`src/rtl/ddu_step_ctrl_if.sv`:
```
// Debug-unit signal bundle between board I/O and ddu_step_ctrl.
// Latency: none (wires only).
// Backpressure: none; outputs are level signals sampled every clk_500 edge.
//
// Ports:
//   master: drives raw cont/step/mem/inc/dec and observes
//           cpu_en/view_addr/view_mem/step_cnt
//   slave : the step controller itself
interface ddu_step_ctrl_if #(
  parameter int ADDR_W = 8
);
  logic              cont;
  logic              step;
  logic              mem;
  logic              inc;
  logic              dec;
  logic              cpu_en;
  logic [ADDR_W-1:0] view_addr;
  logic              view_mem;
  logic [15:0]       step_cnt;

  modport master (
    output cont, step, mem, inc, dec,
    input  cpu_en, view_addr, view_mem, step_cnt
  );

  modport slave (
    input  cont, step, mem, inc, dec,
    output cpu_en, view_addr, view_mem, step_cnt
  );
endinterface

```
`src/rtl/ddu_step_ctrl.sv`:
```
// Debug front end: syncs switches, debounces buttons, makes CPU run/step enable and view address.
// Latency: switch -> output 2 edges; button press -> pulse in the cycle after edge 2+DB_CYCLES.
// Backpressure: none; cpu_en is a free-running enable sampled by the CPU every edge.
//
// Ports:
//   clk_500  system clock, rising edge
//   rst      synchronous reset, active low
//   dbg      ddu_step_ctrl_if.slave: raw cont/step/mem/inc/dec in;
//            cpu_en, view_addr, view_mem, step_cnt out
// Optional feature: define DDU_STEP_COUNT_EN to build the 16-bit cpu_en cycle
// counter; otherwise step_cnt reads as zero and no counter flops exist.
module ddu_step_ctrl #(
  parameter int DB_CYCLES = 4,
  parameter int ADDR_W    = 8
) (
  input  logic            clk_500,
  input  logic            rst,
  ddu_step_ctrl_if.slave  dbg
);

  localparam int CW = $clog2(DB_CYCLES) + 1;
  localparam logic [CW-1:0]     CNT_LAST = CW'(DB_CYCLES - 1);
  localparam logic [CW-1:0]     CNT_ONE  = CW'(1);
  localparam logic [ADDR_W-1:0] ADDR_ONE = ADDR_W'(1);

  // Button lane indices inside the packed button vectors.
  localparam int B_STEP = 0;
  localparam int B_INC  = 1;
  localparam int B_DEC  = 2;

  logic              cont_s1, cont_s2;
  logic              mem_s1, mem_s2, mem_s3;
  logic [2:0]        btn_s1, btn_s2;
  logic [2:0]        btn_db, btn_db_q;
  logic [2:0]        btn_pulse;
  logic [CW-1:0]     btn_cnt [3];
  logic [ADDR_W-1:0] view_addr;
  logic              cpu_en;

  always_ff @(posedge clk_500) begin
    if (!rst) begin
      cont_s1   <= 1'b0;
      cont_s2   <= 1'b0;
      mem_s1    <= 1'b0;
      mem_s2    <= 1'b0;
      mem_s3    <= 1'b0;
      btn_s1    <= '0;
      btn_s2    <= '0;
      btn_db    <= '0;
      btn_db_q  <= '0;
      btn_pulse <= '0;
      view_addr <= '0;
      for (int i = 0; i < 3; i++) begin
        btn_cnt[i] <= '0;
      end
    end else begin
      cont_s1 <= dbg.cont;
      cont_s2 <= cont_s1;
      mem_s1  <= dbg.mem;
      mem_s2  <= mem_s1;
      mem_s3  <= mem_s2;
      btn_s1  <= {dbg.dec, dbg.inc, dbg.step};
      btn_s2  <= btn_s1;

      // A level is accepted only after DB_CYCLES consecutive disagreeing
      // samples; any agreeing sample restarts the count.
      for (int i = 0; i < 3; i++) begin
        if (btn_s2[i] == btn_db[i]) begin
          btn_cnt[i] <= '0;
        end else if (btn_cnt[i] == CNT_LAST) begin
          btn_db[i]  <= btn_s2[i];
          btn_cnt[i] <= '0;
        end else begin
          btn_cnt[i] <= btn_cnt[i] + CNT_ONE;
        end
      end

      // Rising-edge detect on the registered debounced level: the pulse
      // register sets one edge after db settles and self-clears next edge.
      btn_db_q  <= btn_db;
      btn_pulse <= btn_db & ~btn_db_q;

      // Switching between register and memory view restarts at address 0
      // and swallows any inc/dec landing on the same edge.
      if (mem_s2 != mem_s3) begin
        view_addr <= '0;
      end else if (btn_pulse[B_INC] && btn_pulse[B_DEC]) begin
        view_addr <= view_addr;
      end else if (btn_pulse[B_INC]) begin
        view_addr <= view_addr + ADDR_ONE;
      end else if (btn_pulse[B_DEC]) begin
        view_addr <= view_addr - ADDR_ONE;
      end
    end
  end

  // Running continuously already enables every cycle, so a step pulse
  // under cont adds nothing.
  assign cpu_en        = cont_s2 | btn_pulse[B_STEP];
  assign dbg.cpu_en    = cpu_en;
  assign dbg.view_addr = view_addr;
  assign dbg.view_mem  = mem_s2;

`ifdef DDU_STEP_COUNT_EN
  logic [15:0] step_cnt_q;

  always_ff @(posedge clk_500) begin
    if (!rst) begin
      step_cnt_q <= '0;
    end else if (cpu_en) begin
      step_cnt_q <= step_cnt_q + 16'd1;
    end
  end

  assign dbg.step_cnt = step_cnt_q;
`else
  assign dbg.step_cnt = 16'h0000;
`endif

endmodule

```
`src/flat_wrapper.sv`:
```
// flat-port wrapper written by rule: the top's interface ports become plain ports
module ddu_step_ctrl_flat 
#(
  parameter int DB_CYCLES = 4,
  parameter int ADDR_W    = 8
)
  (clk_500, rst, dbg_cont, dbg_step, dbg_mem, dbg_inc, dbg_dec, dbg_cpu_en, dbg_view_addr, dbg_view_mem, dbg_step_cnt);
  ddu_step_ctrl_if #(.ADDR_W(ADDR_W)) dbg_i ();
  input  logic clk_500;
  input  logic rst;
  input wire logic [$bits(dbg_i.cont)-1:0] dbg_cont;
  input wire logic [$bits(dbg_i.step)-1:0] dbg_step;
  input wire logic [$bits(dbg_i.mem)-1:0] dbg_mem;
  input wire logic [$bits(dbg_i.inc)-1:0] dbg_inc;
  input wire logic [$bits(dbg_i.dec)-1:0] dbg_dec;
  output wire logic [$bits(dbg_i.cpu_en)-1:0] dbg_cpu_en;
  output wire logic [$bits(dbg_i.view_addr)-1:0] dbg_view_addr;
  output wire logic [$bits(dbg_i.view_mem)-1:0] dbg_view_mem;
  output wire logic [$bits(dbg_i.step_cnt)-1:0] dbg_step_cnt;
  assign dbg_i.cont = dbg_cont;
  assign dbg_i.step = dbg_step;
  assign dbg_i.mem = dbg_mem;
  assign dbg_i.inc = dbg_inc;
  assign dbg_i.dec = dbg_dec;
  assign dbg_cpu_en = dbg_i.cpu_en;
  assign dbg_view_addr = dbg_i.view_addr;
  assign dbg_view_mem = dbg_i.view_mem;
  assign dbg_step_cnt = dbg_i.step_cnt;
  ddu_step_ctrl #(.DB_CYCLES(DB_CYCLES), .ADDR_W(ADDR_W)) u_core (.clk_500(clk_500), .rst(rst), .dbg(dbg_i));
endmodule
```
`config.mk`:
```
export PLATFORM = asap7
export DESIGN_NAME = ddu_step_ctrl_flat
export DESIGN_NICKNAME = d
export VERILOG_FILES = /design/src/rtl/ddu_step_ctrl_if.sv /design/src/rtl/ddu_step_ctrl.sv /design/src/flat_wrapper.sv
export SDC_FILE = /design/constraint.sdc
export NUM_CORES = 1
export LEC_CHECK = 0
export ABC_AREA = 1
export BUFFER_PORTS_ARGS = -buffer_cell BUFx2_ASAP7_75t_R
export CORE_ASPECT_RATIO = 1.2
export CORE_UTILIZATION = 60
export CORNER = WC
export DETAILED_ROUTE_END_ITERATION = 16
export PLACE_DENSITY = 0.85
export SYNTH_ARGS = -nofsm -noshare
export SYNTH_HDL_FRONTEND = slang
export SYNTH_SLANG_ARGS = --single-unit
```
`constraint.sdc`:
```
# times in ps, capacitances in fF
create_clock -name clk_500 -period 1164 [get_ports clk_500]
set_clock_uncertainty 10 [all_clocks]
set_input_delay 58.2 -clock clk_500 [delete_from_list [all_inputs] [get_ports clk_500]]
set_output_delay 58.2 -clock clk_500 [all_outputs]
set_load 10 [all_outputs]
```
After elaboration in Yosys (flattened, before gate mapping)
Memory sizes are Yosys's and may differ from the RTL's.
Cells that the tools add are included.

storage, ports and cells
  flip-flop bits (word level) = 28
  bits in latches = 0
  bits in writable memories = 9
  ROM bits = 0
  bits of input ports = 7
  word-level logic and storage cells = 95
  memories kept = 1

operators by class
  add/sub/neg operators = 5
  $mul = 0
  div/mod/pow operators = 0
  $lt $le $gt $ge = 0
  equal/unequal tests = 7
  shifts and indexed selects = 0
  muxes and demuxes = 45
  bitwise gates (word level) = 17
  reduce and logical (&&, ||, !) cells = 7

memory list
  name            words  bits a word  rd ports  clocked after Yosys merged registers in  write ports  RTL line             RTL
  u_core.btn_cnt  3      3            3         0                                        3            ddu_step_ctrl.sv:36  logic [CW-1:0] btn_cnt [3];

operators with widths
  kind                 number
  $mux 1               34
  $mux 3               9
  $mux 8               2
  $or 1x1->1           10
  $add 3x1->3 const B  3
  $eq 3x2->1 const B   3
  $add 8x1->8 const B  1
  $reduce_and 2->1     4
  $sub 8x1->8 const B  1
  $not 1->1            5
  $and 3x3->3          1
  $eq 1x1->1           3
  $not 3->3            1
  $reduce_bool 2->1    1
  $reduce_or 2->1      1
  $logic_and 1x1->1    1
  $ne 1x1->1           1

Depth between registers and ports, before layout
Gate-level depths: netlist of the first run.
An unclocked memory read counts as a cell.

  depth in word-level cells = 8
  gate-level depth with buffers = 9
  depth with buffers taken out = 9

Worst setup path after synthesis of the first run
Ideal clock, no wire load.

  path type = register to register
  start = register u_core.btn_pulse[1]
  end = register u_core.view_addr[4] (netlist: u_core.dbg.view_addr[4])
  arrival time = 358.4 ps
  data required time = 1,124.1 ps
  path slack = 765.7 ps
  cell stages (with the launch flop) = 10
  path buffers = 0
  period minus slack after synthesis = 398.3 ps
  cells stage by stage = DFFHQNx1 > INVx2 > FAx1 > INVx1 > AOI21x1 > NAND2x1 > NAND2x1 > OR2x2 > NAND2x1 > AOI21x1

between the ends
  cells in the longest elaborated chain, start to end = 3
  elaborated cells on any way between the ends = 5
  those cells by class = 1 x mux; 1 x bitwise; 3 x reduce/logical

ends and longest elaborated chain
  item                        RTL line             RTL
  start, declared             ddu_step_ctrl.sv:35  logic [2:0] btn_pulse;
  start signal, assigned      ddu_step_ctrl.sv:81  btn_pulse <= btn_db & ~btn_db_q;
  $logic_and 1x1->1           ddu_step_ctrl.sv:87  end else if (btn_pulse[B_INC] && btn_pulse[B_DEC]) begin
  $not 1->1 (no line)         -
  $reduce_and 2->1 (no line)  -
  end signal, assigned        ddu_step_ctrl.sv:88  view_addr <= view_addr;
  end signal, assigned        ddu_step_ctrl.sv:90  view_addr <= view_addr + ADDR_ONE;
  end signal, assigned        ddu_step_ctrl.sv:92  view_addr <= view_addr - ADDR_ONE;
  end, declared               ddu_step_ctrl.sv:37  logic [ADDR_W-1:0] view_addr;

Several ways; a longest one is shown, not always the timed one.
A chain may end at the register's enable or synchronous reset.

Worst setup path in the final report of the first run
Ends and elaborated chain as after synthesis.

==> results.ini, run 1 <==
[run_status]
outcome = finished, final reports clean

[setup_path]
cp_common_cell = NAND2x1
worst-setup-path-type = reg2reg
cp.required_ps = 1219
cp-end-kind = flip-flop
cp.arrival_ps = 560
cp_max_fo = 12
start_kind = flip-flop
critical_path.top_delay_family = flip-flops
cp_slowest_stage_delay_ps = 171
crit_chain = INVx2, FAx1, INVx1, AOI21x1, NAND2x1, NAND2x1, OR2x2, NAND2x1, AOI21x1
crit_slowest_cell = DFFHQNx1
worst-path-buf-inv = 2

[placement]
dp_slack_ps = 663
io_buffer_count = 16
place_congestion = 0.494
hpwlAfterDp_um = 274
place_area_um2 = 27.5

[floorplan]
rows = 26
die_y_um = 9.20
start_util_pct = 62.2
die_x_um = 8
dieArea_um2 = 73.6
core_um2 = 41.7
ioPinCount = 33

[synthesis]
synth_area_um2 = 25.9
synthSimpleGateAreaFrac_pct = 21.0
synth_comb_area_leader = simple AND/OR/NAND/NOR gates
synth.largest_area_cell = DFFHQNx1
synth_area_leaders = DFFHQNx1 42%, NOR2x1 7.1%, BUFx2 5.6%, INVx1 5.6%, AO21x1 5.4%
yosysUniqueCellTypes = 25
yosys_register_bits = 37
syn_area_per_cell_um2 = 0.125
synthAdderAreaFrac_pct = 0.787
synth_top_area_share_pct = 41.6
synth-xor-area-share_pct = 6.92
ys_warn_count = 1
synth_cells = 208
yosysSeqAreaShare_pct = 41.6
synth-compound-area-share_pct = 16.3

[power]
p_leak_nw = 382
power_density_mw_per_mm2 = 1980
peakVddDrop_uv = 521

[job]
max_cap_violations = 0

[sta]
setup_ws_ps = 659
period_share_pct = 43.3
slew_violations = 0
setup_tns_ps = 0
slew_headroom_pct = 39.1
setup_viol = 0
rsz0062_at_grt = false
period_needed_ps = 505
max_freq_ghz = 1.98
finalHoldViolCount = 0
fin_hold_ws_ps = 9.37
worst_pin_slew_ps = 195

[route]
drt.antenna.violating_nets = 0
drtPass1Iterations = 2
via_count = 1484
vias_per_cell = 5.26
drcViolationCount = 0
wl_per_cell_um = 1.23
drt_iter0_markers = 9
wirelength_um = 347

[cells_and_area]
final_common_cell = DFFHQNx1
multi_input_area_um2 = 11.7
layout_common_cells = 37 x DFFHQNx1, 33 x INVx1, 26 x BUFx2, 21 x NOR2x1
area_delta_synth_final_pct = 11.1
drive_gt1_share_pct = 26.5
nNetsFinal = 237
n_fill_cell = 242
postLayoutCellArea_um2 = 28.8
seq_area_um2 = 10.8
diodes = 0

[clocking]
insertion_delay_ps = 80
post_cts_resized = 0
cts_tree = done
cts_max_path_buffers = 2
path_clk_slew_ps = 60
ctsRootBufferMaster = BUFx2
post-cts-setup-buffers = 0
cts.sinks = 37
cts_inserted_buffers = 5
htree_levels = 2
ctsHoldBuffers = 5

[worst_hold_path]
hold_path_class = in2reg

[global_route]
grt_overflow = 0
grt_pass1_wl_um = 596
grt_start_max_net_pins = 14
grt_util_all_layers_pct = 6.27
grt_pass1_vias = 1521

[Yosys cell counts, drive strengths merged]
| cell type | count |
|---|---|
| TIELO | 1 |
| NAND3 | 2 |
| INV | 36 |
| NOR2 | 22 |
| OR3 | 4 |
| AND3 | 5 |
| OA21 | 6 |
| OR2 | 2 |
| FA | 1 |
| AO21 | 16 |
| DFFHQN | 37 |
| XNOR2 | 4 |
| NAND2 | 15 |
| XOR2 | 7 |
| NOR3 | 1 |
| BUF | 22 |
| OAI21 | 4 |
| OA211 | 3 |
| AOI21 | 12 |
| AND2 | 8 |
[worst register-to-register path, stage by stage, from the launching register on]
cell and delay [ps]:
DFFHQNx1 171, INVx2 66, FAx1 61, INVx1 29
AOI21x1 33, NAND2x1 28, NAND2x1 27, OR2x2 35
NAND2x1 13, AOI21x1 18
[state kept, by name (all words and copies together), names as in the netlist]
name	cells
u_core.btn_cnt	9
u_core.btn_db	3
u_core.btn_db_q	3
u_core.btn_pulse	3
u_core.btn_s1	3
u_core.btn_s2	3
u_core.cont_s1	1
u_core.cont_s2	1
u_core.dbg.view_addr	8
u_core.dbg.view_mem	1
u_core.mem_s1	1
u_core.mem_s3	1
[through the flow]
step,util (%),instances,total power [mW]
floorplan,-,223,0.0368
global placement,65.8,269,0.0364
detailed placement,65.8,269,0.0365
CTS,69.1,282,0.0574
global route,69.1,282,0.0583
finish,69.1,282,0.0570
[cells by family after synthesis]
group	after synthesis
AO/OA/AOI/OAI	41
XOR/XNOR	11
adder cells (fa/ha/maj)	1
buffers and inverters	58
flip-flops	37
other	1
AND/OR/NAND/NOR	59
[final timing paths]
check,depth (start not counted),slack (ps),end,start
max,9,659,u_core.dbg.view_addr[4]$_SDFFE_PP0P_,u_core.btn_pulse[1]$_SDFF_PN0_
min reg2reg,1,57,u_core.cont_s2$_SDFF_PN0_,u_core.cont_s1$_SDFF_PN0_
max reg2reg,9,659,u_core.dbg.view_addr[4]$_SDFFE_PP0P_,u_core.btn_pulse[1]$_SDFF_PN0_
min,2,9,u_core.btn_pulse[1]$_SDFF_PN0_,rst
[layer usage]
layer | wire length (um) | GRT usage (%) | share of wire [%]
M3 | 195 | 14.6 | 56
M4 | 16 | 2.59 | 4.6
M6 | 0 | 0 | 0
M5 | 15 | 2.35 | 4.3
M7 | 0 | 0 | 0
M2 | 120 | 10.7 | 35
[where the power goes]
part / internal [mW] / switching (mW)
sequential: 0.0298 / 0.000263
clock: 0.0110 / 0.0106
combinational: 0.000984 / 0.00408
total: 0.0417 / 0.0149
[final cells by class]
class / instances / area share [%]
Tie cell: 16 / 2.43
Inverter: 36 / 5.62
Timing Repair Buffer: 21 / 5.32
Tap cell: 52 / 5.27
Clock inverter: 2 / 0.608
Multi-Input combinational cell: 112 / 40.5
Clock buffer: 6 / 2.78
Sequential cell: 37 / 37.5
Power figures use the tool's default switching activity.
==> run 2, diff against run 1 <==
- ABC_AREA: 1 -> 0
- CORE_UTILIZATION: 60 -> 56
- PLACE_DENSITY: 0.85 -> 0.81
- clock period: 1164 -> 520 ps (I/O delays scaled with it)
==> results.ini, run 2 <==
[cells_and_area]
nNetsFinal = 217
area_delta_synth_final_pct = 9.86
postLayoutCellArea_um2 = 27.0
n_fill_cell = 211
final_common_cell = DFFHQNx1
largestRegisters = u_core.btn_cnt: 9 flops, u_core.dbg.view_addr: 8 flops
regMostFlops = u_core.btn_cnt
largest_reg_flops = 9
layout_common_cells = 37 x DFFHQNx1, 33 x BUFx2, 26 x INVx1, 16 x AND2x2, 16 x TIELOx1
diodes = 0
drive_gt1_share_pct = 39.0

[synthesis]
synth_area_leaders = DFFHQNx1 44%, BUFx2 7.4%, AND2x2 5.7%, XOR2x2 5.2%, INVx1 4.6%
yosysUniqueCellTypes = 27
yosys_register_bits = 37
synth-async-reset-ratio_pct = 0
synth-compound-area-share_pct = 7.78
synth_top_area_share_pct = 44.0
synthSimpleGateAreaFrac_pct = 25.8
synth_commonest_cells = 37 x DFFHQNx1, 26 x INVx1, 25 x BUFx2
synthMostInstantiatedCell = DFFHQNx1
synth_area_um2 = 24.5
synthAdderAreaFrac_pct = 0.832
ys.flop_type = DFFHQNx1
synth.largest_area_cell = DFFHQNx1
syn_area_per_cell_um2 = 0.130
synth_cells = 189
synth_comb_area_leader = simple AND/OR/NAND/NOR gates
yosysSeqAreaShare_pct = 44.0
synth-xor-area-share_pct = 7.19
ys_warn_count = 1

[global_route]
grt_pass1_wl_um = 571
grt_util_all_layers_pct = 5.97
grt_start_max_net_pins = 32
grt_pass1_vias = 1441
grt_overflow = 0

[setup_path]
crit_slowest_cell = DFFHQNx1
crit_chain = INVx1, FAx1, INVx1, AND5x1, OA21x2, OA21x2
cp_max_fo = 7
r2r_slack_ps = 112
cp.required_ps = 566
critical_path.top_delay_family = flip-flops
worst-path-buf-inv = 2
cp.arrival_ps = 454
cp_slowest_stage_delay_ps = 88
startpoint = u_core.btn_pulse[1]$_SDFF_PN0_
start_kind = flip-flop
worst-setup-path-type = reg2reg
cp-end-kind = flip-flop
rr_worst_depth = 6
timing.rr.end = u_core.dbg.view_addr[4]$_SDFFE_PP0P_
r2r-start = u_core.btn_pulse[1]$_SDFF_PN0_

[clocking]
cts_max_path_buffers = 2
htree_levels = 2
post-cts-setup-buffers = 0
cts_tree = done
cts.sinks = 37
insertion_delay_ps = 76
post_cts_resized = 0
path_clk_slew_ps = 52
ctsRootBufferMaster = BUFx2
cts_inserted_buffers = 5

[route]
drt-m2-wl_um = 116
drtPass1Iterations = 4
vias_per_cell = 5.48
drcViolationCount = 0
wl_per_cell_um = 1.29
via_count = 1437
wl_m3_um = 175
wl_m4_um = 28
wirelength_um = 337
drt.antenna.violating_nets = 0
drt_iter0_markers = 25

[sta]
slew_violations = 0
setup_tns_ps = 0
period_needed_ps = 408
rsz0062_at_grt = false
setup_ws_ps = 112
setup_viol = 0
period_share_pct = 78.4
max_freq_ghz = 2.45
slew_headroom_pct = 54.5
worst_pin_slew_ps = 146
finalHoldViolCount = 0

[placement]
place_congestion = 0.512
io_buffer_count = 16
hpwlAfterDp_um = 260
place_area_um2 = 25.6
dp_slack_ps = 119

[floorplan]
core_um2 = 42.1
start_util_pct = 58.3
ioPinCount = 33
die_x_um = 8.04
die_y_um = 9.25
rows = 26
dieArea_um2 = 74.4

[worst_hold_path]
min_to = u_core.btn_cnt[1][2]$_SDFF_PN0_
hold_start = rst
hold_path_depth = 2
hold_path_class = in2reg

[power]
p_clk_share_pct = 29.4
p_comb_share_pct = 10.9
p_sw_mw = 0.0302
pwr-share-seq_pct = 59.6
p_leak_nw = 345
peakVddDrop_uv = 1080
internal_power_mw = 0.0822
p_total_mw = 0.113
p_sw_share_pct = 26.8
power_density_mw_per_mm2 = 4180

[job]
max_cap_violations = 0

[run_status]
outcome = finished, final reports clean

## run 2: cell families (layout without fill, tap and decap cells)
group,count (synthesis),in the layout
flip-flops,37,37
adder cells (fa/ha/maj),1,1
buffers and inverters,55,61
other,1,16
XOR/XNOR,11,11
AND/OR/NAND/NOR,66,66
AO/OA/AOI/OAI,18,18
## run 2: worst max path at each step
| stage | endpoint | depth (start not counted) |
|---|---|---|
| global route | u_core.dbg.view_addr[4]$_SDFFE_PP0P_ | 6 |
| detailed placement | u_core.dbg.view_addr[4]$_SDFFE_PP0P_ | 6 |
| global placement | u_core.dbg.view_addr[4]$_SDFFE_PP0P_ | 6 |
| finish | u_core.dbg.view_addr[4]$_SDFFE_PP0P_ | 6 |
| CTS | u_core.dbg.view_addr[4]$_SDFFE_PP0P_ | 6 |
| floorplan | u_core.dbg.view_addr[4]$_SDFFE_PP0P_ | 7 |
## run 2: layout make-up
class	instances	area (um^2)	area share, %
clock buffer	7	0.554	2.06
clock inverter	1	0.0729	0.270
inverter	26	1.14	4.22
multi-input combinational	96	10.2	37.9
sequential	37	10.8	40.0
tap	52	1.52	5.62
tie	16	0.700	2.60
timing repair buffer	27	1.97	7.30
## run 2: per-stage QoR
stage | hold slack, ps | utilization [%] | cells
final | 7.71 | 64.1 | 262
after global routing | 4.48 | 64.1 | 262
after CTS | 7.41 | 64.1 | 262
after detailed placement | 51.4 | 60.8 | 244
after global placement | 51.3 | 60.8 | 244
after floorplan | 25.6 | - | 204
## run 2: timing repair
item | 4_1_cts | 5_1_grt
setup endpoints to repair | 0 | 0
hold buffers | 10 | 0
hold endpoints to repair | 5 | 0
## run 2: layer usage
layer | track usage, % | share of wire, % | vias to the layer above
M1 | - | - | 605
M2 | 10.8 | 34 | 739
M3 | 12.7 | 52 | 70
M4 | 2.46 | 8.3 | 23
M5 | 3.21 | 4.7 | 0
M6 | 0 | 0 | 0
M7 | 0 | 0 | -
## run 2: power by group through the flow
| stage | Combinational [mW] | Clock [mW] | Sequential (mW) |
|---|---|---|---|
| 6_report | 0.0123 | 0.0332 | 0.0672 |
| 3_5_place_dp | 0.0112 | 0 | 0.0701 |
| 4_1_cts | 0.0122 | 0.0337 | 0.0673 |
| 5_1_grt | 0.0127 | 0.0358 | 0.0673 |
| 3_3_place_gp | 0.0112 | 0 | 0.0701 |
| 2_1_floorplan | 0.0120 | 0 | 0.0701 |
## run 2: worst register-to-register path: stages, from the launching register on
cell and delay, ps:
DFFHQNx1 88, INVx1 48, FAx1 62, INVx1 39, AND5x1 73, OA21x2 39
OA21x2 30
==> run 3, diff against run 2 <==
- CORE_UTILIZATION: 56 -> 50
- PLACE_DENSITY: 0.81 -> 0.76
- clock period: 520 -> 350 ps (I/O delays scaled with it)
==> results.ini, run 3 (same netlist as run 2, synthesis figures left out) <==
[placement]
place_congestion = 0.492
hpwlAfterDp_um = 252
dp.cells = 259
io_buffer_count = 16

[global_route]
grt_util_all_layers_pct = 5.71
grt_overflow = 0
grt_start_max_net_pins = 22
grt_pass1_vias = 1480
grt_pass1_wl_um = 576

[clocking]
insertion_delay_ps = 78
cts_inserted_buffers = 5
path_clk_slew_ps = 55
cts_max_path_buffers = 2
htree_levels = 2
cts.sinks = 37
cts_tree = done
ctsRootBufferMaster = BUFx2

[route]
drt_iter0_markers = 35
wl_per_cell_um = 1.17
drt.antenna.violating_nets = 0
drcViolationCount = 0
vias_per_cell = 5.23
via_count = 1501
drtPass1Iterations = 2
wirelength_um = 337

[floorplan]
ioPinCount = 33
start_util_pct = 51.4
die_y_um = 9.67
dieArea_um2 = 81.2
die_x_um = 8.40
rows = 28
core_um2 = 47.8

[cells_and_area]
regMostFlops = u_core.btn_cnt
area_delta_synth_final_pct = 19.4
diodes = 0
n_fill_cell = 259
nNetsFinal = 238
final_common_cell = BUFx2
largestRegisters = u_core.btn_cnt: 9 flops, u_core.dbg.view_addr: 8 flops
drive_gt1_share_pct = 45.9
largest_reg_flops = 9
fin_cells = 287
layout_common_cells = 45 x BUFx2, 37 x DFFHQNx1, 23 x INVx1, 16 x AND2x2, 16 x TIELOx1

[sta]
finalHoldViolCount = 0
worst_pin_slew_ps = 101
setup_ws_ps = -22.6
slew_headroom_pct = 68.3
period_share_pct = 106
fin_hold_ws_ps = 20.2
rsz0062_at_grt = true
max_freq_ghz = 2.68
setup_viol = 7
period_needed_ps = 373
slew_violations = 0

[setup_path]
cp_max_fo = 4
timing.rr.end = u_core.dbg.view_addr[4]$_SDFFE_PP0P_
setup.worst_path.end = u_core.dbg.view_addr[4]$_SDFFE_PP0P_
start_kind = flip-flop
r2r-start = u_core.btn_pulse[1]$_SDFF_PN0_
worst-setup-path-type = reg2reg
startpoint = u_core.btn_pulse[1]$_SDFF_PN0_
cp.arrival_ps = 422
rr_worst_depth = 6
cp.required_ps = 399
r2r_slack_ps = -23
cp-end-kind = flip-flop

[power]
p_total_mw = 0.191
peakVddDrop_uv = 1870
power_density_mw_per_mm2 = 6530
p_leak_nw = 403

[run_status]
violations = negative setup slack
outcome = finished with violations

[job]
max_cap_violations = 0

[worst_hold_path]
hold_path_class = in2reg

## run 3: cell type report
class,count,area [um^2],area share (%)
tie cells,16,0.700,2.39
multi-input cells,96,10.2,34.9
inverters,26,1.22,4.18
flip-flops and latches,37,10.8,36.8
clock buffers,7,0.919,3.14
clock inverters,1,0.0729,0.249
repair buffers,48,3.73,12.7
well taps,56,1.63,5.57
## run 3: worst min path at each step
stage | from | end | slack [ps] | depth (start not counted)
floorplan | dbg_step | u_core.btn_s1[0]$_SDFF_PN0_ | 17 | 1
global placement | dbg_cont | u_core.cont_s1$_SDFF_PN0_ | 43 | 2
detailed placement | dbg_cont | u_core.cont_s1$_SDFF_PN0_ | 43 | 2
CTS | rst | u_core.btn_cnt[2][0]$_SDFF_PN0_ | 18 | 4
global route | rst | u_core.btn_cnt[2][0]$_SDFF_PN0_ | 19 | 4
finish | rst | u_core.btn_cnt[2][0]$_SDFF_PN0_ | 20 | 4
## run 3: timing repair
action	4_1_cts	5_1_grt
hold endpoints to repair	11	0
setup endpoints to repair	7	9
hold buffers	18	0
resized for setup	1	4
setup buffers	1	1
gates cloned	0	0
pin swaps	5	0
## run 3: routing by layer
metal	GRT usage (%)	up-vias	wire, um	part of all wire, %
M1	-	647	-	-
M2	10.6	761	121	36
M3	11.7	66	169	50
M4	2.24	27	23	6.8
M5	3.50	0	22	6.5
M6	0	0	0	0
M7	0	-	0	0
## run 3: where the power goes
part	leakage, nW	total, mW	internal, mW	switching [mW]
logic	289	0.0194	0.00548	0.0137
clock network	17.6	0.0720	0.0388	0.0331
registers	95.8	0.0999	0.0990	0.000759
## run 3: metrics by stage
step	area [um^2]	utilization, %	worst slack, ps	TNS (ps)
2_1_floorplan	25.4	-	-23.2	-57.6
3_3_place_gp	26.8	56.0	-10.1	-19.2
3_5_place_dp	26.8	56.0	-14.2	-31.1
4_1_cts	29.2	61.1	-20.4	-44.0
5_1_grt	29.3	61.3	-32.8	-160
6_report	29.3	61.3	-22.6	-93.8
## run 3: critical path, cell delays in order, from the launching register on
cell      delay (ps)
DFFHQNx1         109
INVx5             19
FAx1              41
INVx1             36
AND5x1            72
OA21x2            38
OA21x2            29
